Note: the PDK is modified. The flow below ran on IHP SG13G2 with a modified .lib file, in which the cells' delays, pin capacitances and power were randomly rescaled. The results are therefore not those of the original IHP SG13G2. The other PDK files (.lef, .gds, wire RC) are unchanged.

File: src/rtl/pipe_ctrl_pkg.sv
// Shared definitions for the pipeline stall/flush sequencer: state encoding
// and the canned control vectors driven onto the pipeline enables.
package pipe_ctrl_pkg;

    typedef enum logic [1:0] {
        ST_RUN      = 2'b00,
        ST_MEM_WAIT = 2'b01,
        ST_FLUSH    = 2'b10,
        ST_HALT     = 2'b11
    } state_e;

    typedef struct packed {
        logic pc_write;
        logic if_id_write;
        logic if_id_flush;
        logic id_ex_bubble;
        logic ex_mem_hold;
    } ctrl_t;

    localparam ctrl_t OUT_PASS     = 5'b11000;
    localparam ctrl_t OUT_FREEZE   = 5'b00001;
    localparam ctrl_t OUT_BRANCH   = 5'b11110;
    localparam ctrl_t OUT_LOAD_USE = 5'b00010;
    localparam ctrl_t OUT_RESET    = 5'b00110;

endpackage

File: src/rtl/sat_counter.sv
// Saturating up-counter with synchronous clear; clear wins over increment.
module sat_counter #(
    parameter int W = 16
) (
    input  logic         clk,
    input  logic         rst_n,
    input  logic         inc,
    input  logic         clr,
    output logic [W-1:0] count
);

    logic [W-1:0] count_q, count_d;

    always_comb begin
        count_d = count_q;
        if (clr)
            count_d = '0;
        else if (inc && !(&count_q))
            count_d = count_q + W'(1);
    end

    always_ff @(posedge clk or negedge rst_n) begin
        if (!rst_n) count_q <= '0;
        else        count_q <= count_d;
    end

    assign count = count_q;

endmodule

File: src/rtl/pipeline_stall_controller.sv
// Central stall/flush sequencer: memory wait > branch flush > load-use,
// with a memory-timeout halt and a saturating stall-cycle counter.
module pipeline_stall_controller
    import pipe_ctrl_pkg::*;
#(
    parameter int FLUSH_CYCLES = 1,
    parameter int MEM_TIMEOUT  = 255,
    parameter int WAIT_W       = 8,
    parameter int CNT_W        = 16
) (
    input  logic             clk,
    input  logic             rst_n,
    input  logic             load_use_hazard,
    input  logic             branch_taken,
    input  logic             mem_busy,
    input  logic             stat_clr,
    output logic             pc_write,
    output logic             if_id_write,
    output logic             if_id_flush,
    output logic             id_ex_bubble,
    output logic             ex_mem_hold,
    output logic [CNT_W-1:0] stall_count,
    output logic             timeout_err
);

    localparam logic [1:0]        FLUSH_RELOAD = 2'(FLUSH_CYCLES - 1);
    localparam logic [WAIT_W-1:0] WAIT_LIMIT   = WAIT_W'(MEM_TIMEOUT);

    state_e            state_q, state_d;
    logic [WAIT_W-1:0] wait_cnt_q, wait_cnt_d, wait_inc;
    logic [1:0]        flush_cnt_q, flush_cnt_d;
    logic              timeout_err_q, timeout_err_d;
    ctrl_t             ctrl, ctrl_out;

    assign wait_inc = wait_cnt_q + WAIT_W'(1);

    always_comb begin
        state_d       = state_q;
        wait_cnt_d    = wait_cnt_q;
        flush_cnt_d   = flush_cnt_q;
        timeout_err_d = timeout_err_q;
        ctrl          = OUT_PASS;
        if (state_q == ST_HALT) begin
            ctrl = OUT_FREEZE;
        end else if (mem_busy) begin
            // wait_cnt is 0 in RUN, so the first busy cycle always lands on 1
            ctrl       = OUT_FREEZE;
            wait_cnt_d = wait_inc;
            if (wait_inc == WAIT_LIMIT) begin
                state_d       = ST_HALT;
                timeout_err_d = 1'b1;
            end else if (state_q == ST_RUN) begin
                state_d = ST_MEM_WAIT;
            end
        end else begin
            wait_cnt_d = '0;
            if (branch_taken) begin
                ctrl        = OUT_BRANCH;
                flush_cnt_d = FLUSH_RELOAD;
                state_d     = (FLUSH_RELOAD != 2'd0) ? ST_FLUSH : ST_RUN;
            end else if (state_q == ST_FLUSH) begin
                ctrl        = OUT_BRANCH;
                flush_cnt_d = flush_cnt_q - 2'd1;
                state_d     = (flush_cnt_q == 2'd1) ? ST_RUN : ST_FLUSH;
            end else begin
                state_d = ST_RUN;
                if (load_use_hazard) ctrl = OUT_LOAD_USE;
            end
        end
    end

    always_ff @(posedge clk or negedge rst_n) begin
        if (!rst_n) begin
            state_q       <= ST_RUN;
            wait_cnt_q    <= '0;
            flush_cnt_q   <= '0;
            timeout_err_q <= 1'b0;
        end else begin
            state_q       <= state_d;
            wait_cnt_q    <= wait_cnt_d;
            flush_cnt_q   <= flush_cnt_d;
            timeout_err_q <= timeout_err_d;
        end
    end

    assign ctrl_out     = rst_n ? ctrl : OUT_RESET;
    assign pc_write     = ctrl_out.pc_write;
    assign if_id_write  = ctrl_out.if_id_write;
    assign if_id_flush  = ctrl_out.if_id_flush;
    assign id_ex_bubble = ctrl_out.id_ex_bubble;
    assign ex_mem_hold  = ctrl_out.ex_mem_hold;
    assign timeout_err  = timeout_err_q;

    sat_counter #(.W(CNT_W)) u_stall_cnt (
        .clk   (clk),
        .rst_n (rst_n),
        .inc   (~ctrl_out.pc_write),
        .clr   (stat_clr),
        .count (stall_count)
    );

endmodule

File: config.mk
export PLATFORM = ihp-sg13g2
export DESIGN_NAME = pipeline_stall_controller
export DESIGN_NICKNAME = d
export VERILOG_FILES = /design/src/rtl/pipe_ctrl_pkg.sv /design/src/rtl/sat_counter.sv /design/src/rtl/pipeline_stall_controller.sv
export SDC_FILE = /design/constraint.sdc
export NUM_CORES = 1
export LEC_CHECK = 0
export BUFFER_PORTS_ARGS = -buffer_cell sg13g2_buf_2
export CORE_MARGIN = 20
export CORE_UTILIZATION = 50
export CTS_CLUSTER_SIZE = 6
export DETAILED_ROUTE_END_ITERATION = 12
export LIB_FILES = /design/modified/sg13g2_stdcell_typ_1p20V_25C.lib
export PLACE_DENSITY = 0.79
export SLEW_MARGIN = 20
export SYNTH_ARGS = -nofsm -noshare
export SYNTH_HDL_FRONTEND = slang
export SYNTH_SLANG_ARGS = --single-unit
File: constraint.sdc
create_clock -name clk -period 1.6 [get_ports clk]
set_input_delay 0.32 -clock clk [delete_from_list [all_inputs] [get_ports clk]]
set_output_delay 0.32 -clock clk [all_outputs]
set_load 0.01 [all_outputs]
File: ihp-sg13g2_excerpts/config.mk
# Excerpt of ihp-sg13g2/config.mk
# A value set with ?= is a default, which the design's own settings replace.
export DONT_USE_CELLS += \
sg13g2_lgcp_1 \
sg13g2_sighold \
sg13g2_slgcp_1 \
sg13g2_dfrbp_2
export CORE_MARGIN ?= 17.5
export PLACE_DENSITY ?= 0.65
export MIN_ROUTING_LAYER    ?= Metal2
export MAX_ROUTING_LAYER    ?= Metal5
File: ihp-sg13g2_excerpts/tech.lef
# Excerpt of ihp-sg13g2/lef/sg13g2_tech.lef
LAYER Metal2
  TYPE ROUTING ;
  DIRECTION VERTICAL ;
  PITCH 0.48 ;
  WIDTH 0.20 ;
END Metal2
LAYER Metal3
  TYPE ROUTING ;
  DIRECTION HORIZONTAL ;
  PITCH 0.42 ;
  WIDTH 0.20 ;
END Metal3
LAYER Metal4
  TYPE ROUTING ;
  DIRECTION VERTICAL ;
  PITCH 0.48 ;
  WIDTH 0.20 ;
END Metal4
LAYER Metal5
  TYPE ROUTING ;
  DIRECTION HORIZONTAL ;
  PITCH 0.42 ;
  WIDTH 0.20 ;
END Metal5
# Excerpt of ihp-sg13g2/lef/sg13g2_stdcell.lef
SITE CoreSite
  CLASS CORE ;
  SIZE 0.48 BY 3.78 ;
END CoreSite
File: ihp-sg13g2_excerpts/setRC.tcl
# Excerpt of ihp-sg13g2/setRC.tcl
# Resistance in kohm and capacitance in pF, per um of wire. Final timing uses extracted values instead.
set_layer_rc -layer Metal2 -resistance 2.53519E-03 -capacitance 1.69121E-04
set_layer_rc -layer Metal3 -resistance 1.54329E-03 -capacitance 1.82832E-04
set_layer_rc -layer Metal4 -resistance 6.31424E-04 -capacitance 1.66454E-04
set_layer_rc -layer Metal5 -resistance 6.84051E-04 -capacitance 8.57431E-05
set_wire_rc -signal -resistance 2.07259E-03 -capacitance 1.73072E-04
set_wire_rc -clock -resistance 2.48603E-03 -capacitance 1.44812E-04
File: ihp-sg13g2_excerpts/modified/cells.lib
/* modified .lib (not the original values) */
/* Excerpt of the modified library that the flow read. Cells: for some kinds of gate, the type with
   the most total area after synthesis of the first run. It also covers part of the worst setup path
   after synthesis of the first run. Delay tables are given for some arcs of that path, cut to the
   rows and columns near its slews and loads. Of an arc's conditions, only those that set its delay
   on the path are kept. The other tables are samples, cut to their first index points. Everything
   else is left out. */
/* /design/modified/sg13g2_stdcell_typ_1p20V_25C.lib (modified) */
library (sg13g2_stdcell_typ_1p20V_25C) {
  delay_model : table_lookup;
  capacitive_load_unit (1,pf);
  leakage_power_unit : "1pW";
  time_unit : "1ns";
  voltage_unit : "1V";
  nom_voltage : 1.2;
  power_lut_template (POWER_7x7ds1) {
    variable_1 : input_transition_time;
    variable_2 : total_output_net_capacitance;
  }
  lu_table_template (TIMING_DELAY_7x7ds1) {
    variable_1 : input_net_transition;
    variable_2 : total_output_net_capacitance;
  }
  power_lut_template (passive_POWER_7x1ds1) {
    variable_1 : input_transition_time;
  }
  cell (sg13g2_a21o_1) {
    area : 12.7008;
    cell_leakage_power : 327.673;
    pin (X) {
      direction : "output";
      function : "((A1*A2)+B1)";
    }
    pin (A1) {
      direction : "input";
      capacitance : 0.00328827;
    }
    pin (A2) {
      direction : "input";
      capacitance : 0.00339688;
    }
    pin (B1) {
      direction : "input";
      capacitance : 0.00318427;
    }
  }
  cell (sg13g2_a221oi_1) {
    area : 14.5152;
    pin (Y) {
      direction : "output";
      function : "!((A1*A2)+(B1*B2)+C1)";
      timing () {
        related_pin : "B2";
        timing_sense : negative_unate;
        timing_type : combinational;
        when : "(A1 * !A2 * B1 * !C1)";
        cell_fall (TIMING_DELAY_7x7ds1) {
          index_1 ("0.0966, 0.174, 0.3294");
          index_2 ("0.001, 0.0234");
          values ( \
            "0.0976083, 0.222186", \
            "0.122519, 0.261966", \
            "0.157836, 0.327854" \
          );
        }
      }
    }
    pin (A1) {
      direction : "input";
      capacitance : 0.00358953;
    }
    pin (A2) {
      direction : "input";
      capacitance : 0.00363299;
    }
    pin (B1) {
      direction : "input";
      capacitance : 0.00353868;
    }
    pin (B2) {
      direction : "input";
      capacitance : 0.00365491;
    }
    pin (C1) {
      direction : "input";
      capacitance : 0.00345564;
    }
  }
  cell (sg13g2_and2_1) {
    area : 9.072;
    cell_leakage_power : 211.919;
    pin (X) {
      direction : "output";
      function : "(A*B)";
      timing () {
        related_pin : "A";
        timing_sense : positive_unate;
        timing_type : combinational;
        cell_rise (TIMING_DELAY_7x7ds1) {
          index_1 ("0.0186, 0.0966, 0.174");
          index_2 ("0.001, 0.0234");
          values ( \
            "0.110717, 0.225587", \
            "0.164474, 0.280969", \
            "0.19975, 0.317626" \
          );
        }
      }
    }
    pin (A) {
      direction : "input";
      capacitance : 0.00233916;
    }
    pin (B) {
      direction : "input";
      capacitance : 0.00233323;
    }
  }
  cell (sg13g2_buf_1) {
    area : 7.2576;
    cell_leakage_power : 324.332;
    pin (X) {
      direction : "output";
      function : "A";
    }
    pin (A) {
      direction : "input";
      capacitance : 0.00210495;
    }
  }
  cell (sg13g2_buf_4) {
    area : 14.5152;
    pin (X) {
      direction : "output";
      function : "A";
      timing () {
        related_pin : "A";
        timing_sense : positive_unate;
        timing_type : combinational;
        cell_fall (TIMING_DELAY_7x7ds1) {
          index_1 ("0.0186, 0.0966, 0.174");
          index_2 ("0.001, 0.0936");
          values ( \
            "0.0636935, 0.129179", \
            "0.101842, 0.168356", \
            "0.127016, 0.195657" \
          );
        }
      }
    }
    pin (A) {
      direction : "input";
      capacitance : 0.003443;
    }
  }
  cell (sg13g2_dfrbpq_1) {
    area : 48.9888;
    cell_leakage_power : 1276.29;
    pin (Q) {
      direction : "output";
      function : "IQ";
      timing () {
        related_pin : "CLK";
        timing_sense : non_unate;
        timing_type : rising_edge;
        cell_rise (TIMING_DELAY_7x7ds1) {
          index_1 ("0.0186, 0.0966");
          index_2 ("0.001, 0.0234");
          values ( \
            "0.153186, 0.217125", \
            "0.190005, 0.254508" \
          );
        }
      }
    }
    pin (CLK) {
      direction : "input";
      capacitance : 0.0034621;
      internal_power () {
        rise_power (passive_POWER_7x1ds1) {
          index_1 ("0.0186, 0.0966, 0.174");
          values ( \
            "0.0107154, 0.0103407, 0.0103663" \
          );
        }
      }
    }
    pin (D) {
      direction : "input";
      capacitance : 0.00177452;
    }
    pin (RESET_B) {
      direction : "input";
      capacitance : 0.00635832;
    }
    ff (IQ,IQN) {
      clear : "RESET_B'";
      clocked_on : "CLK";
      next_state : "D";
    }
  }
  cell (sg13g2_inv_1) {
    area : 5.4432;
    cell_leakage_power : 151.208;
    pin (Y) {
      direction : "output";
      function : "!(A)";
      timing () {
        related_pin : "A";
        timing_sense : negative_unate;
        timing_type : combinational;
        cell_rise (TIMING_DELAY_7x7ds1) {
          index_1 ("0.0186, 0.0966, 0.174");
          index_2 ("0.001, 0.0234, 0.039");
          values ( \
            "0.0203591, 0.0840479, 0.126856", \
            "0.0394351, 0.126105, 0.170619", \
            "0.0489647, 0.15942, 0.209125" \
          );
        }
      }
    }
    pin (A) {
      direction : "input";
      capacitance : 0.00278143;
    }
  }
  cell (sg13g2_mux2_1) {
    area : 18.144;
    cell_leakage_power : 413.85;
    pin (X) {
      direction : "output";
      function : "(!S*A0)+(S*A1)";
      timing () {
        related_pin : "A0";
        timing_sense : positive_unate;
        timing_type : combinational;
        cell_rise (TIMING_DELAY_7x7ds1) {
          index_1 ("0.0186, 0.0966, 0.174");
          index_2 ("0.001, 0.0234, 0.039");
          values ( \
            "0.119754, 0.2268, 0.294086", \
            "0.173586, 0.281136, 0.348568", \
            "0.210218, 0.319122, 0.386771" \
          );
        }
      }
    }
    pin (A0) {
      direction : "input";
      capacitance : 0.00294738;
    }
    pin (A1) {
      direction : "input";
      capacitance : 0.00305769;
    }
    pin (S) {
      direction : "input";
      capacitance : 0.00535333;
    }
  }
  cell (sg13g2_nand2_1) {
    area : 7.2576;
    cell_leakage_power : 165.741;
    pin (Y) {
      direction : "output";
      function : "!(A*B)";
      timing () {
        related_pin : "A";
        timing_sense : negative_unate;
        timing_type : combinational;
        cell_rise (TIMING_DELAY_7x7ds1) {
          index_1 ("0.0186, 0.0966");
          index_2 ("0.001, 0.0234, 0.039");
          values ( \
            "0.0288519, 0.110313, 0.165222", \
            "0.0555061, 0.164482, 0.22135" \
          );
        }
      }
    }
    pin (A) {
      direction : "input";
      capacitance : 0.00314566;
    }
    pin (B) {
      direction : "input";
      capacitance : 0.00324615;
    }
  }
  cell (sg13g2_nor2_1) {
    area : 7.2576;
    cell_leakage_power : 132.678;
    pin (Y) {
      direction : "output";
      function : "!(A+B)";
      timing () {
        related_pin : "A";
        timing_sense : negative_unate;
        timing_type : combinational;
        cell_rise (TIMING_DELAY_7x7ds1) {
          index_1 ("0.0186, 0.0966");
          index_2 ("0.001, 0.0234");
          values ( \
            "0.0679556, 0.280126", \
            "0.106289, 0.330545" \
          );
        }
      }
      timing () {
        related_pin : "B";
        timing_sense : negative_unate;
        timing_type : combinational;
        cell_fall (TIMING_DELAY_7x7ds1) {
          index_1 ("0.0966, 0.174, 0.3294");
          index_2 ("0.001, 0.0234, 0.039");
          values ( \
            "0.0699783, 0.194045, 0.254649", \
            "0.0883606, 0.249734, 0.321065", \
            "0.111568, 0.333006, 0.424936" \
          );
        }
      }
      internal_power () {
        related_pin : "B";
        rise_power (POWER_7x7ds1) {
          index_1 ("0.0186, 0.0966, 0.174");
          index_2 ("0.001, 0.0234");
          values ( \
            "0.00371436, 0.0044091", \
            "0.00357565, 0.00398791", \
            "0.00383188, 0.00395113" \
          );
        }
      }
    }
    pin (A) {
      direction : "input";
      capacitance : 0.00310149;
    }
    pin (B) {
      direction : "input";
      capacitance : 0.00297744;
    }
  }
  cell (sg13g2_nor4_1) {
    area : 10.8864;
    pin (Y) {
      direction : "output";
      function : "!(A+B+C+D)";
      timing () {
        related_pin : "A";
        timing_sense : negative_unate;
        timing_type : combinational;
        cell_rise (TIMING_DELAY_7x7ds1) {
          index_1 ("0.0186, 0.0966");
          index_2 ("0.001, 0.0234");
          values ( \
            "0.187709, 0.619815", \
            "0.228681, 0.66205" \
          );
        }
      }
    }
    pin (A) {
      direction : "input";
      capacitance : 0.00304648;
    }
    pin (B) {
      direction : "input";
      capacitance : 0.00306306;
    }
    pin (C) {
      direction : "input";
      capacitance : 0.00303178;
    }
    pin (D) {
      direction : "input";
      capacitance : 0.00288924;
    }
  }
  cell (sg13g2_o21ai_1) {
    area : 9.072;
    cell_leakage_power : 267.21;
    pin (Y) {
      direction : "output";
      function : "!((A1+A2)*B1)";
      timing () {
        related_pin : "A1";
        timing_sense : negative_unate;
        timing_type : combinational;
        cell_rise (TIMING_DELAY_7x7ds1) {
          index_1 ("0.0186, 0.0966, 0.174");
          index_2 ("0.001, 0.0234, 0.039");
          values ( \
            "0.100262, 0.33544, 0.496476", \
            "0.143022, 0.384048, 0.545508", \
            "0.170826, 0.425647, 0.587699" \
          );
        }
      }
      internal_power () {
        related_pin : "B1";
        rise_power (POWER_7x7ds1) {
          index_1 ("0.0186, 0.0966, 0.174");
          index_2 ("0.001, 0.0234");
          values ( \
            "0.00169162, 0.0022046", \
            "0.00153842, 0.00196884", \
            "0.00168653, 0.00182435" \
          );
        }
      }
    }
    pin (A1) {
      direction : "input";
      capacitance : 0.00428187;
    }
    pin (A2) {
      direction : "input";
      capacitance : 0.00424256;
    }
    pin (B1) {
      direction : "input";
      capacitance : 0.00407623;
    }
  }
  cell (sg13g2_or4_2) {
    area : 16.3296;
    cell_leakage_power : 379.29;
    pin (X) {
      direction : "output";
      function : "(A+B+C+D)";
      timing () {
        related_pin : "A";
        timing_sense : positive_unate;
        timing_type : combinational;
        cell_rise (TIMING_DELAY_7x7ds1) {
          index_1 ("0.0186, 0.0966");
          index_2 ("0.001, 0.0468");
          values ( \
            "0.0948122, 0.187071", \
            "0.150181, 0.242745" \
          );
        }
      }
    }
    pin (A) {
      direction : "input";
      capacitance : 0.00254224;
    }
    pin (B) {
      direction : "input";
      capacitance : 0.00247018;
    }
    pin (C) {
      direction : "input";
      capacitance : 0.00243887;
    }
    pin (D) {
      direction : "input";
      capacitance : 0.00235428;
    }
  }
  cell (sg13g2_xnor2_1) {
    area : 14.5152;
    cell_leakage_power : 264.883;
    pin (Y) {
      direction : "output";
      function : "!(A^B)";
      timing () {
        related_pin : "B";
        timing_sense : positive_unate;
        timing_type : combinational;
        when : "A";
        cell_rise (TIMING_DELAY_7x7ds1) {
          index_1 ("0.3294, 0.6408, 1.263");
          index_2 ("0.001, 0.0234, 0.039");
          values ( \
            "0.239896, 0.353217, 0.421479", \
            "0.306247, 0.430153, 0.498706", \
            "0.393101, 0.536546, 0.606856" \
          );
        }
      }
    }
    pin (A) {
      direction : "input";
      capacitance : 0.00713967;
    }
    pin (B) {
      direction : "input";
      capacitance : 0.00646215;
    }
  }
}
# results with the modified .lib
## Word-level counts from Yosys, hierarchy flattened

Index checks and enable logic that the tools add are counted.

| storage, ports and cells | value |
|---|---|
| register bits | 29 |
| input port bits | 6 |

| cells by class | value |
|---|---|
| reductions and logical operators | 9 |
| eq/ne operators | 5 |
| add/sub/neg operators | 3 |
| bitwise gates (word level) | 3 |
| multiplexer cells | 17 |

Operator list:

| operator | number |
|---|---|
| 2-to-1 mux 16 bit | 2 |
| 2-to-1 mux 5 bit | 6 |
| adder 16 x 1 -> 16 bit, second input constant | 1 |
| 2-to-1 mux 2 bit | 8 |
| AND reduction 16 bit | 1 |
| adder 8 x 1 -> 8 bit, second input constant | 1 |
| equality test 8 bit, second input constant | 1 |
| 2-to-1 mux 8 bit | 1 |
| AND reduction 3 bit | 2 |
| equality test 2 bit, second input constant | 2 |
| nonzero test 2 bit | 2 |
| inequality test 3 x 1 -> 1 bit, second input constant | 1 |
| NOT 1 bit | 3 |
| equality test 2 x 1 -> 1 bit, second input constant | 1 |
| logical NOT 2 bit | 1 |
| AND reduction 2 bit | 1 |
| subtractor 2 x 1 -> 2 bit, second input constant | 1 |
| logical AND 1 bit | 1 |
| logical NOT 1 bit | 1 |

## Logic depth before layout (Yosys ltp)

Gate-level depths: netlist of the first run.

| logic depth | value |
|---|---|
| depth after elaboration | 10 |
| mapped depth | 6 |

## By module

Synthesis of the first run repeated with hierarchy kept, for this count alone.

| second synthesis, totals | value |
|---|---|
| cells, all modules | 184 |
| area, all modules | 2917.5 µm² |

Modules (own cells, without submodules):

| module | times used | sequential area each (µm²) | cells each | area each (µm²) |
|---|---|---|---|---|
| sat_counter | 1 | 783.8 | 95 | 1544.1 |
| pipeline_stall_controller | 1 | 636.9 | 89 | 1373.4 |

## Worst setup path after synthesis of the first run

No wires, ideal clock.

| timing | value |
|---|---|
| path type | input-to-reg |
| from | in branch_taken |
| to | reg u_stall_cnt.count_q[11], in the netlist u_stall_cnt.count[11] |
| arrival time | 1.506 ns |
| setup slack | -0.038 ns |
| stages | 6 |
| buffers on the path | 1 |
| cells stage by stage | nor2_1 -> a221oi_1 -> buf_4 -> nor4_1 -> xnor2_1 -> nor2_1 |

| between the ends | value |
|---|---|
| word-level cells in the longest chain between the ends | 7 |

Ends and longest elaborated chain:

| what | RTL line | RTL |
|---|---|---|
| from (decl) | pipeline_stall_controller.sv:14 | `input logic branch_taken,` |
| 2-to-1 mux 5 bit | pipeline_stall_controller.sv:57 | `if (branch_taken) begin` |
| 2-to-1 mux 5 bit | pipeline_stall_controller.sv:45 | `end else if (mem_busy) begin` |
| 2-to-1 mux 5 bit | pipeline_stall_controller.sv:43 | `if (state_q == ST_HALT) begin` |
| 2-to-1 mux 5 bit | pipeline_stall_controller.sv:86 | `assign ctrl_out = rst_n ? ctrl : OUT_RESET;` |
| NOT 1 bit | pipeline_stall_controller.sv:97 | `.inc (~ctrl_out.pc_write),` |
| logical AND 1 bit | sat_counter.sv:18 | `else if (inc && !(&count_q))` |
| nonzero test 2 bit (no source line) | - |  |
| to (signal assigned) | sat_counter.sv:24 | `else count_q <= count_d;` |
| to (decl) | sat_counter.sv:12 | `logic [W-1:0] count_q, count_d;` |

Every way passes these cells.
A chain may end at the register's enable or synchronous reset.

## Worst setup path after layout of the first run

| timing | value |
|---|---|
| from | reg state_q[1] |
| to | reg u_stall_cnt.count_q[13], in the netlist u_stall_cnt.count[13] |

| between the ends | value |
|---|---|
| word-level cells in the longest chain between the ends | 9 |

Ends and longest elaborated chain:

| what | RTL line | RTL |
|---|---|---|
| from (decl) | pipeline_stall_controller.sv:29 | `state_e state_q, state_d;` |
| from (signal assigned) | pipeline_stall_controller.sv:79 | `state_q <= state_d;` |
| equality test 2 bit | pipeline_stall_controller.sv:61 | `end else if (state_q == ST_FLUSH) begin` |
| 2-to-1 mux 5 bit | pipeline_stall_controller.sv:61 |  |
| 2-to-1 mux 5 bit | pipeline_stall_controller.sv:57 |  |
| 2-to-1 mux 5 bit | pipeline_stall_controller.sv:45 |  |
| 2-to-1 mux 5 bit (*) | pipeline_stall_controller.sv:43 |  |
| 2-to-1 mux 5 bit (*) | pipeline_stall_controller.sv:86 |  |
| NOT 1 bit (*) | pipeline_stall_controller.sv:97 |  |
| logical AND 1 bit (*) | sat_counter.sv:18 |  |
| nonzero test 2 bit (no source line) (*) | - |  |

Mark *: on every way between the ends. The rest lies on a longest branch, timed or not.

## Use of the excerpt's cells after synthesis of the first run

Cells by type:

| cell type | number | total area (µm²) |
|---|---|---|
| dfrbpq_1 | 29 | 1420.7 |
| o21ai_1 | 18 | 163.3 |
| nor2_1 | 19 | 137.9 |
| a21o_1 | 8 | 101.6 |
| nand2_1 | 11 | 79.8 |
| xnor2_1 | 5 | 72.6 |
| nor4_1 | 6 | 65.3 |
| and2_1 | 7 | 63.5 |
| inv_1 | 11 | 59.9 |
| buf_1 | 7 | 50.8 |
| a221oi_1 | 2 | 29.0 |
| mux2_1 | 1 | 18.1 |
| or4_2 | 1 | 16.3 |
| buf_4 | 1 | 14.5 |
| other types (13) | 49 | 491.7 |
| total | 175 | 2785.1 |

## Slew, load and delay along the worst setup path after synthesis of the first run

No wires, ideal clock.

| launch | value |
|---|---|
| path type | input-to-reg |
| input arrival | 0.3200 ns |

Arcs:

| cell type | timing arc | edges | input transition (ns) | fanout | load (pF) | arc delay (ns) |
|---|---|---|---|---|---|---|
| nor2_1 | A to Y | fall to rise | 0.0000 | 2 | 0.0062 | 0.1075 |
| a221oi_1 | B2 to Y | rise to fall | 0.1277 | 4 | 0.0155 | 0.1920 |
| buf_4 | A to X | fall to fall | 0.1722 | 11 | 0.0392 | 0.1547 |
| nor4_1 | A to Y | fall to rise | 0.0500 | 2 | 0.0096 | 0.3696 |
| xnor2_1 | B to Y | rise to rise | 0.4071 | 1 | 0.0030 | 0.2671 |
| nor2_1 | B to Y | rise to fall | 0.1819 | 1 | 0.0018 | 0.0953 |

| at the end point | value |
|---|---|
| arrival time | 1.5062 ns |
| data required time | 1.4679 ns |
| setup slack | -0.0383 ns |

# results with the modified .lib
==> results of run 1 <==
## cell families (layout without fill, tap and decap cells)
family	after synthesis	in the layout	synth area share
buf+inv	19	86	0.0450
xor+xnor	5	5	0.0261
flops	29	29	0.510
mux	1	1	0.00651
compound gates	40	40	0.145
simple gates	81	81	0.267
## power by group
part | internal (mW) | switching [mW]
registers | 0.962 | 0.00901
clock network | 0.423 | 0.198
logic | 0.0441 | 0.0484
## per-layer routing
metal	up-vias	GRT usage	wire length [um]
Metal1	772	-	-
Metal2	686	0.157	2930
Metal3	44	0.0905	2330
Metal4	0	0	186
Metal5	-	0	0
## cells in the mapped netlist (2+ instances only)
| library cell | n |
|---|---|
| a221oi_1 | 2 |
| xnor2_1 | 5 |
| a21o_1 | 8 |
| nor4_1 | 6 |
| and4_1 | 2 |
| nand2b_1 | 5 |
| o21ai_1 | 18 |
| inv_1 | 11 |
| nor2b_1 | 2 |
| nand2_1 | 11 |
| nor2_1 | 19 |
| nand3_1 | 5 |
| a21oi_1 | 11 |
| dfrbpq_1 | 29 |
| and2_1 | 7 |
| nor3_1 | 14 |
| buf_1 | 7 |
| nand4_1 | 4 |
## cell type report
| cell class | count | area, sq um |
|---|---|---|
| clock buffers | 12 | 174 |
| multi-input cells | 127 | 1290 |
| inverters | 11 | 59.9 |
| flip-flops and latches | 29 | 1420 |
| repair buffers | 63 | 537 |
| fillers | 278 | 1860 |
## how the worst max path moves through the flow
stage	endpoint	cells after the start	from	slack [ns]
floorplan	u_stall_cnt.count[3]	5	u_stall_cnt.count[7]	-0.009
global placement	u_stall_cnt.count[5]	8	branch_taken	-0.09
detailed placement	u_stall_cnt.count[5]	8	branch_taken	-0.14
CTS	id_ex_bubble	6	state_q[1]	0.006
global route	id_ex_bubble	6	state_q[1]	-0.01
finish	u_stall_cnt.count[13]	7	state_q[1]	0.1
## sequential cells by signal, indices dropped and copies added (netlist names)
| signal | flops |
|---|---|
| u_stall_cnt.count | 16 |
| flush_cnt_q | 2 |
| timeout_err | 1 |
| state_q | 2 |
| wait_cnt_q | 8 |
## placed cells by master, fill, tap and decap left out
cell type | Yosys | routed
nor4_1 | 6 | 3
mux2_1 | 1 | 1
xnor2_1 | 5 | 5
a21oi_1 | 11 | 11
and2_2 | 0 | 1
and2_1 | 7 | 6
inv_1 | 11 | 11
nand3_1 | 5 | 5
dfrbpq_1 | 29 | 27
buf_2 | 0 | 31
or2_1 | 1 | 1
or4_2 | 1 | 1
nor4_2 | 1 | 4
and4_1 | 2 | 2
and3_1 | 1 | 1
o21ai_1 | 18 | 18
nor2_1 | 19 | 19
nand4_1 | 4 | 4
a221oi_1 | 2 | 2
nand2_1 | 11 | 11
dfrbpq_2 | 0 | 2
nand3b_1 | 1 | 1
nor3_1 | 14 | 12
a21o_1 | 8 | 8
nor3_2 | 1 | 3
buf_8 | 0 | 1
a22oi_1 | 1 | 1
buf_4 | 1 | 13
nor2b_1 | 2 | 2
nand2b_1 | 5 | 5
buf_1 | 7 | 30
## timing repair
item                       CTS  global route
setup endpoints to repair    4             8
setup buffers                1             9
resized for setup            3             5
pin swaps                    1             4
## per-stage QoR
stage               cells  hold slack (ns)
floorplan             175            0.309
global placement      220            0.290
detailed placement    220            0.298
CTS                   233            0.311
global route          242            0.318
finish                242            0.310
==> results by group, run 1 <==
Outcome
  – Status: finished clean

Pwr
  – PD cells: 484 mW/mm^2
  – Peak supply drop: about 0.0091 V
  – Leakage: between 200 and 300 nW
  – Overall Power: 1.68 mW

Place
  – DP Area: 0.00319 sq mm
  – PortBufs: 27
  – Setup WS pre-CTS: -0.138 ns
  – Final HPWL DP: 4200 um
  – Gpl congestion: 0.508

STA
  – Max-fanout violation count: 0
  – Fin. max-slew vios: 0
  – Number of setup violations in the final report: 0
  – Max_slew headroom: 0.888
  – Skew final: roughly 0.003 ns
  – Setup_tns: 0 ns
  – Worst-Margin Slew: 0.280 ns
  – Period utilization: 0.941
  – Hold Fails Final Rpt: 0
  – Max frequency: 664 MHz
  – Crit path time final: 1.50 ns
  – Worst setup margin: 0.0951 ns

Routing
  – TritonRoute pass-1 iters: 4
  – Total wire length: 5440 um
  – Final ANT Viol Nets: 0
  – Vias per cell: 6.21
  – Avg WL per Cell: 22.5 um
  – Drt drc: 0
  – Via count: 1502
  – 1st-iter DRT viols: 89

Setup path
  – Crit-path leading delay family: simple AND/OR/NAND/NOR gates
  – Critical path arrival: 1.59 ns
  – RR Endpoint: u_stall_cnt.count[13]
  – Crit-path max cell delay: ~0.35 ns
  – Worst EP required: 1.69 ns
  – R2R Setup Slk: 0.1 ns
  – Reg2reg path depth: 7
  – Reg-to-reg startpoint: state_q[1]
  – Startpoint types: flip-flop
  – Critical path endpoint category: flip-flop
  – Crit path buf inv count: 2
  – Slowest stage cell, crit path: and4_1
  – Crit Path Category: flip-flop to flip-flop
  – Crit-path cells: nor2_1 > a221oi_1 > buf_8 > buf_1 > nor3_2 > and4_1 > nor3_1
  – CP max FO: 7

Yosys
  – Synth top area cells: dfrbpq_1 51%, o21ai_1 5.9%, nor2_1 5.0%, nor3_1 4.6%, a21o_1 3.6%
  – Avg Cell Area, Syn: 15.9 sq um
  – Synth top area share: 0.510
  – Total of warnings raised by yosys: 1
  – Synthesized Nets: 181
  – Synth unique cells: 27
  – Synth Register Bits: 29
  – Top FF cell, synth: dfrbpq_1
  – Sequential share of the synthesized area: 0.510
  – Cells after Synth: 175
  – Synthesized area: 0.00279 sq mm
  – Cell taking the most area after synthesis: dfrbpq_1

Clock tree
  – Clock root buffer: buf_4
  – Worst-skew pair later-pin latency: 0.22 ns
  – Hold buffer count at cts: 0
  – # clock sinks: 29
  – Clock-pin slew on the worst setup and hold paths: 0.04 ns
  – H-tree depth: 3
  – CTS tree: built
  – CTS max path bufs: 2
  – Total CTS buffers: 9

Finish
  – Layout area overhead: 25.1%
  – Final #Nets: 247
  – Utilization after layout: 0.652
  – Diode count: 0
  – Final Instance Area: 0.00348 sq mm
  – Layout cell share with drive strength beyond 1: 0.231

Floorplan
  – Chip Height: roughly 110 um
  – Ports: 28
  – Die area: 0.0131 sq mm
  – Tap Cells: 0
  – Core area: around 0.0053 sq mm
  – Die Width: 115 um
  – Rows: 19
  – Initial core utilization: 0.521

Hold path
  – Hold Crit Class: flip-flop to flip-flop
  – Hold path cells: 1
  – Hold Path Sink: timeout_err
  – Hold Startpoint: timeout_err

Global routing
  – First-pass GRT wire length: 8510 um
  – Largest net degree at the start of global routing: 9
  – Grt ovf: 0
  – Vias in the first global route: about 1400
  – Overall Global Routing Usage: 0.0599
  – Antenna violations before repair: 0

Job
  – Maximum capacitance violations: 0
Power figures use the tool's default switching activity.
==> run 2: changes to the inputs <==
--- a/config.mk
+++ b/config.mk
@@ -6,12 +6,15 @@
 export NUM_CORES = 1
 export LEC_CHECK = 0
 export BUFFER_PORTS_ARGS = -buffer_cell sg13g2_buf_2
+export CELL_PAD_IN_SITES_DETAIL_PLACEMENT = 1
+export CELL_PAD_IN_SITES_GLOBAL_PLACEMENT = 2
+export CORE_ASPECT_RATIO = 1.75
 export CORE_MARGIN = 20
-export CORE_UTILIZATION = 50
+export CORE_UTILIZATION = 33
 export CTS_CLUSTER_SIZE = 6
 export DETAILED_ROUTE_END_ITERATION = 12
 export LIB_FILES = /design/modified/sg13g2_stdcell_typ_1p20V_25C.lib
-export PLACE_DENSITY = 0.79
+export PLACE_DENSITY = 0.8
 export SLEW_MARGIN = 20
 export SYNTH_ARGS = -nofsm -noshare
 export SYNTH_HDL_FRONTEND = slang
# results with the modified .lib
==> run 2 against run 1 <==
Net effect:
- die area is 35% higher
- critical path type unchanged
- non-clock buffer count is 20 higher
- total power is 1.0% higher
==> results by group, run 2 (same netlist as run 1, synthesis figures left out) <==
Clock tree
  – Clock root buffer: buf_4
  – CTS tree: built
  – # clock sinks: 29
  – Worst-skew pair later-pin latency: roughly 0.24 ns
  – Total CTS buffers: 9
  – CTS max path bufs: 2
  – Clock-pin slew on the worst setup and hold paths: 0.04 ns
  – H-tree depth: 3

Routing
  – Total wire length: 6720 um
  – TritonRoute pass-1 iters: 4
  – Drt drc: 0
  – Avg WL per Cell: 25.6 um
  – Vias per cell: 6.03
  – Final ANT Viol Nets: 0
  – Via count: 1581
  – 1st-iter DRT viols: 67

Setup path
  – RR Endpoint: u_stall_cnt.count[3]
  – Critical path endpoint category: flip-flop
  – Startpoint types: flip-flop
  – Reg-to-reg startpoint: u_stall_cnt.count[10]
  – Crit-path max cell delay: 0.22 ns
  – Crit Path Category: flip-flop to flip-flop
  – R2R Setup Slk: 0.05 ns
  – Reg2reg path depth: 8
  – CP max FO: 6
  – Slowest stage cell, crit path: dfrbpq_1
  – Worst EP required: 1.70 ns
  – Critical path arrival: 1.64 ns
  – CP dominant cell by count: buf_1
  – Crit-path cells: nand4_1 > buf_1 > nor4_2 > buf_2 > nor3_1 > buf_1 > xnor2_1 > nor2_1

STA
  – Hold slack: 0.306 ns
  – Worst setup margin: ~0.052 ns
  – Skew final: 0.00690 ns
  – Worst-Margin Slew: between 0.2 and 0.3 ns
  – Period utilization: 0.967
  – Number of setup violations in the final report: 0
  – Fin. max-slew vios: 0
  – Max_slew headroom: 0.886
  – Max-fanout violation count: 0
  – Crit path time final: 1.55 ns
  – RSZ-0062 raised after global routing: yes
  – Hold Fails Final Rpt: 0
  – Max frequency: between 600 and 700 MHz

Floorplan
  – Die Width: 109 um
  – Tap Cells: 0
  – Rows: 31
  – Die area: 0.0177 sq mm
  – Core area: 0.00810 sq mm
  – Ports: 28
  – Initial core utilization: 0.344
  – Chip Height: 162 um

Place
  – PortBufs: 27
  – Gpl congestion: 0.518
  – Final HPWL DP: around 5300 um
  – DP Area: 0.00332 sq mm
  – Setup WS pre-CTS: -0.0576 ns

Hold path
  – Hold Crit Class: flip-flop to flip-flop
  – Hold Path Sink: timeout_err
  – Hold Startpoint: timeout_err
  – Hold path cells: 1

Pwr
  – P_sw: 273 uW
  – Leakage: 574 nW
  – Gate power share: 0.057
  – Internal power: 1.43 mW
  – Seq pwr share: 0.570
  – PD cells: 473 mW/mm^2
  – Switching fraction of total power: 0.160
  – Clk pwr share: 0.372
  – Peak supply drop: 0.00329 V

Finish
  – Diode count: 0
  – Leading cell type in the layout, fill and taps excluded: buf_1
  – Final Instance Area: approximately 0.0036 sq mm
  – Final #Nets: 267
  – Layout cell share with drive strength beyond 1: 0.218
  – Max FFs per register: 16
  – Most frequent cells in the layout: 49 x buf_1, 32 x buf_2, 27 x dfrbpq_1
  – Layout area overhead: 29.2%

Global routing
  – Overall Global Routing Usage: 0.0554
  – Grt ovf: 0
  – First-pass GRT wire length: 10300 um
  – Vias in the first global route: between 1500 and 2000
  – Largest net degree at the start of global routing: 9
  – Antenna violations before repair: 0

Outcome
  – Status: finished clean

Job
  – Maximum capacitance violations: 0
## run 2: cell types whose count changed in the layout (fill, tap and decap cells not counted), moves of 2 or more
cell    delta
buf_1     +19
nor2_1     -2
nor2_2     +2
nor3_1     +2
nor3_2     -2
nor4_1     +2
nor4_2     -2
## run 2: worst max-delay path by stage
stage                                from                   end  slack (ns)  cells past startpoint
global placement                 mem_busy  u_stall_cnt.count[9]      -0.006                      9
global route        u_stall_cnt.count[10]  u_stall_cnt.count[3]       -0.06                      8
finish              u_stall_cnt.count[10]  u_stall_cnt.count[3]        0.05                      8
CTS                            state_q[1]          id_ex_bubble       -0.02                      6
floorplan            u_stall_cnt.count[7]  u_stall_cnt.count[3]      -0.009                      5
detailed placement               mem_busy  u_stall_cnt.count[9]       -0.06                      9
## run 2: repair_timing
action                     4_1_cts  5_1_grt
pin swaps                        1       11
setup buffers                    2       11
hold buffers                     0        0
setup endpoints to repair        4       16
resized for setup                1        6
## run 2: worst max-delay path, delay by kind of cell, from the launching register on
family	cells	cell delay, ns
AND/OR/NAND/NOR	4	0.59
buffers and inverters	3	0.43
flip-flops	1	0.22
XOR/XNOR	1	0.18
## run 2: stage by stage
stage | power [mW] | cells | TNS (ns) | util
after CTS | 1.70 | 252 | -0.0197 | 0.432
after detailed placement | 1.08 | 239 | -0.142 | 0.409
after floorplan | 1.02 | 175 | -0.00873 | -
after global placement | 1.07 | 239 | -0.00633 | 0.409
after global routing | 1.75 | 262 | -0.110 | 0.444
final | 1.70 | 262 | 0 | 0.444
## run 2: cell type report
cell class / instances / area (sq um)
Timing Repair Buffer: 83 / 675
Multi-Input combinational cell: 127 / 1260
Inverter: 11 / 59.9
Clock buffer: 12 / 174
Fill cell: 606 / 4500
Sequential cell: 29 / 1420
## run 2: power groups by stage
| stage | clock network (mW) | logic, mW | registers (mW) |
|---|---|---|---|
| finish | 0.634 | 0.0973 | 0.971 |
| global route | 0.672 | 0.106 | 0.971 |
| CTS | 0.637 | 0.0948 | 0.970 |
| detailed placement | 0 | 0.0944 | 0.982 |
| global placement | 0 | 0.0906 | 0.981 |
| floorplan | 0 | 0.0418 | 0.979 |
## run 2: layer usage
layer,vias to the layer above,track usage,routed length (um)
Metal1,807,-,-
Metal2,745,0.171,4220
Metal3,29,0.0659,2370
Metal4,0,0.000274,130
Metal5,-,0,0
==> run 3: changes to the inputs <==
--- a/config.mk
+++ b/config.mk
@@ -9,7 +9,7 @@
 export CELL_PAD_IN_SITES_DETAIL_PLACEMENT = 1
 export CELL_PAD_IN_SITES_GLOBAL_PLACEMENT = 2
 export CORE_ASPECT_RATIO = 1.75
-export CORE_MARGIN = 20
+export CORE_MARGIN = 30
 export CORE_UTILIZATION = 33
 export CTS_CLUSTER_SIZE = 6
 export DETAILED_ROUTE_END_ITERATION = 12
# results with the modified .lib
==> run 3 against run 2 <==
Net effect:
- clock skew is 0.0022 ns lower
- sequential cell count unchanged
- utilization down 1.3 points
- maximum frequency grew 2.8%
- critical path depth decreased by 2
- sequential power is essentially flat
- global-route usage is 1.4 points lower
- critical endpoint is now u_stall_cnt.count[11]
==> results by group, run 3 (same netlist as run 1, synthesis figures left out) <==
Setup path
  – Critical path arrival: roughly 1.6 ns
  – Worst EP required: roughly 1.7 ns
  – Reg-to-reg startpoint: u_stall_cnt.count[6]
  – Critical path endpoint category: flip-flop
  – Startpoint types: flip-flop
  – CP max FO: 3
  – Critical Path Source: u_stall_cnt.count[6]
  – Crit Path Category: flip-flop to flip-flop

Routing
  – 1st-iter DRT viols: 64
  – Drt drc: 0
  – Final ANT Viol Nets: 0
  – Avg WL per Cell: 26.1 um
  – Total wire length: ~7000 um
  – Vias per cell: 5.77
  – Metal3 Routed Length: 2500 um
  – Routed wl Metal4: 102 um
  – TritonRoute pass-1 iters: 4
  – Metal2 Wirelength: 4200 um
  – Via count: 1506

Floorplan
  – Die Width: 129 um
  – Rows: 32
  – Tap Cells: 0
  – Ports: 28
  – Die area: 0.0235 sq mm
  – Initial core utilization: 0.333
  – Chip Height: 182 um
  – Core area: between 0.008 and 0.009 sq mm

Clock tree
  – H-tree depth: 3
  – Clock root buffer: buf_4
  – Clock-pin slew on the worst setup and hold paths: 0.04 ns
  – # clock sinks: 29
  – CTS max path bufs: 2
  – Worst-skew pair later-pin latency: roughly 0.22 ns
  – Hold buffer count at cts: 0
  – Total CTS buffers: 9
  – CTS tree: built

STA
  – Setup_tns: 0 ns
  – Max_slew headroom: 0.888
  – Fin. max-slew vios: 0
  – Worst-Margin Slew: 0.280 ns
  – Max frequency: 664 MHz
  – Number of setup violations in the final report: 0
  – Skew final: 0.00471 ns
  – Worst setup margin: 0.0939 ns
  – Period utilization: 0.941
  – Max-fanout violation count: 0
  – Crit path time final: 1.51 ns
  – Hold Fails Final Rpt: 0

Place
  – PortBufs: 27
  – Placed cell count: 245
  – Setup WS pre-CTS: -0.124 ns
  – Gpl congestion: 0.516
  – Final HPWL DP: 5500 um

Pwr
  – Gate power share: 0.059
  – Seq pwr share: 0.572
  – Internal power: 1.43 mW
  – Switching fraction of total power: 0.156
  – Leakage: 616 nW
  – P_sw: 264 uW
  – Clk pwr share: 0.369
  – Overall Power: 1.69 mW
  – PD cells: 470 mW/mm^2
  – Peak supply drop: 0.00558 V

Finish
  – Diode count: 0
  – Most frequent cells in the layout: 50 x buf_1, 30 x buf_2, 28 x dfrbpq_1
  – Post-route insts no fill: 261
  – Max FFs per register: 16
  – Utilization after layout: 0.431
  – Layout area overhead: 29.4%
  – Final #Nets: approximately 270
  – Leading cell type in the layout, fill and taps excluded: buf_1
  – Layout cell share with drive strength beyond 1: 0.207

Global routing
  – Overall Global Routing Usage: 0.0415
  – Largest net degree at the start of global routing: 9
  – Grt ovf: 0
  – Vias in the first global route: 1592
  – Antenna violations before repair: 0
  – First-pass GRT wire length: 10500 um

Hold path
  – Hold Crit Class: flip-flop to flip-flop
  – Hold Startpoint: timeout_err

Outcome
  – Status: finished clean

Job
  – Maximum capacitance violations: 0
==> run 3: cell count changes in the layout (fill, tap and decap cells not counted) <==
| cell | change |
|---|---|
| buf_1 | +1 |
| buf_2 | -2 |
| buf_4 | -1 |
| buf_8 | +1 |
| dfrbpq_1 | +1 |
| dfrbpq_2 | -1 |
| nor4_1 | -1 |
| nor4_2 | +1 |
| or2_1 | +1 |
| or2_2 | -1 |
==> run 3: worst paths after layout <==
kind                                    endpoint  slack [ns]  depth (start not counted)
hold / removal                       timeout_err        0.30                          1
max in group asynchronous  u_stall_cnt.count[10]        0.50                          4
hold reg to reg                      timeout_err        0.30                          1
min in group asynchronous   u_stall_cnt.count[1]        0.50                          2
setup / recovery           u_stall_cnt.count[11]        0.09                          6
setup reg to reg           u_stall_cnt.count[11]        0.09                          6
==> run 3: what timing repair did <==
item,4_1_cts,5_1_grt
setup buffers,1,3
pin swaps,0,2
gates resized for setup,2,6
endpoints found under the setup margin,1,7
==> run 3: layer usage <==
layer | up-vias | GRT usage | share of wire
Metal5 | - | 0 | 0
Metal3 | 18 | 0.0557 | 0.37
Metal2 | 676 | 0.116 | 0.62
Metal1 | 812 | - | -
Metal4 | 0 | 0 | 0.015
==> run 3: final cells by class <==
cell class                 instances  area, sq um
clock buffer                      12          174
fill                             610         4760
inverter                          11         59.9
multi-input combinational        127         1270
sequential                        29         1420
timing repair buffer              82          673
==> run 3: power by group through the flow <==
| stage | registers [mW] | clock network [mW] | logic [mW] |
|---|---|---|---|
| after floorplan | 0.979 | 0 | 0.0418 |
| after global placement | 0.979 | 0 | 0.0990 |
| after detailed placement | 0.979 | 0 | 0.101 |
| after CTS | 0.968 | 0.636 | 0.101 |
| after global routing | 0.968 | 0.665 | 0.110 |
| final | 0.968 | 0.625 | 0.0999 |
==> run 3: critical path: stages (launching register included) <==
cell	delay (ns)
dfrbpq_1	0.18
nand4_1	0.19
or2_1	0.22
buf_1	0.11
nor4_2	0.30
xnor2_1	0.25
nor2_2	0.12
==> run 3: metrics by stage <==
stage / hold WS (ns) / cell area (sq um)
finish: 0.302 / 3600
global route: 0.318 / 3600
CTS: 0.306 / 3540
detailed placement: 0.294 / 3360
global placement: 0.291 / 3360
floorplan: 0.309 / 2800
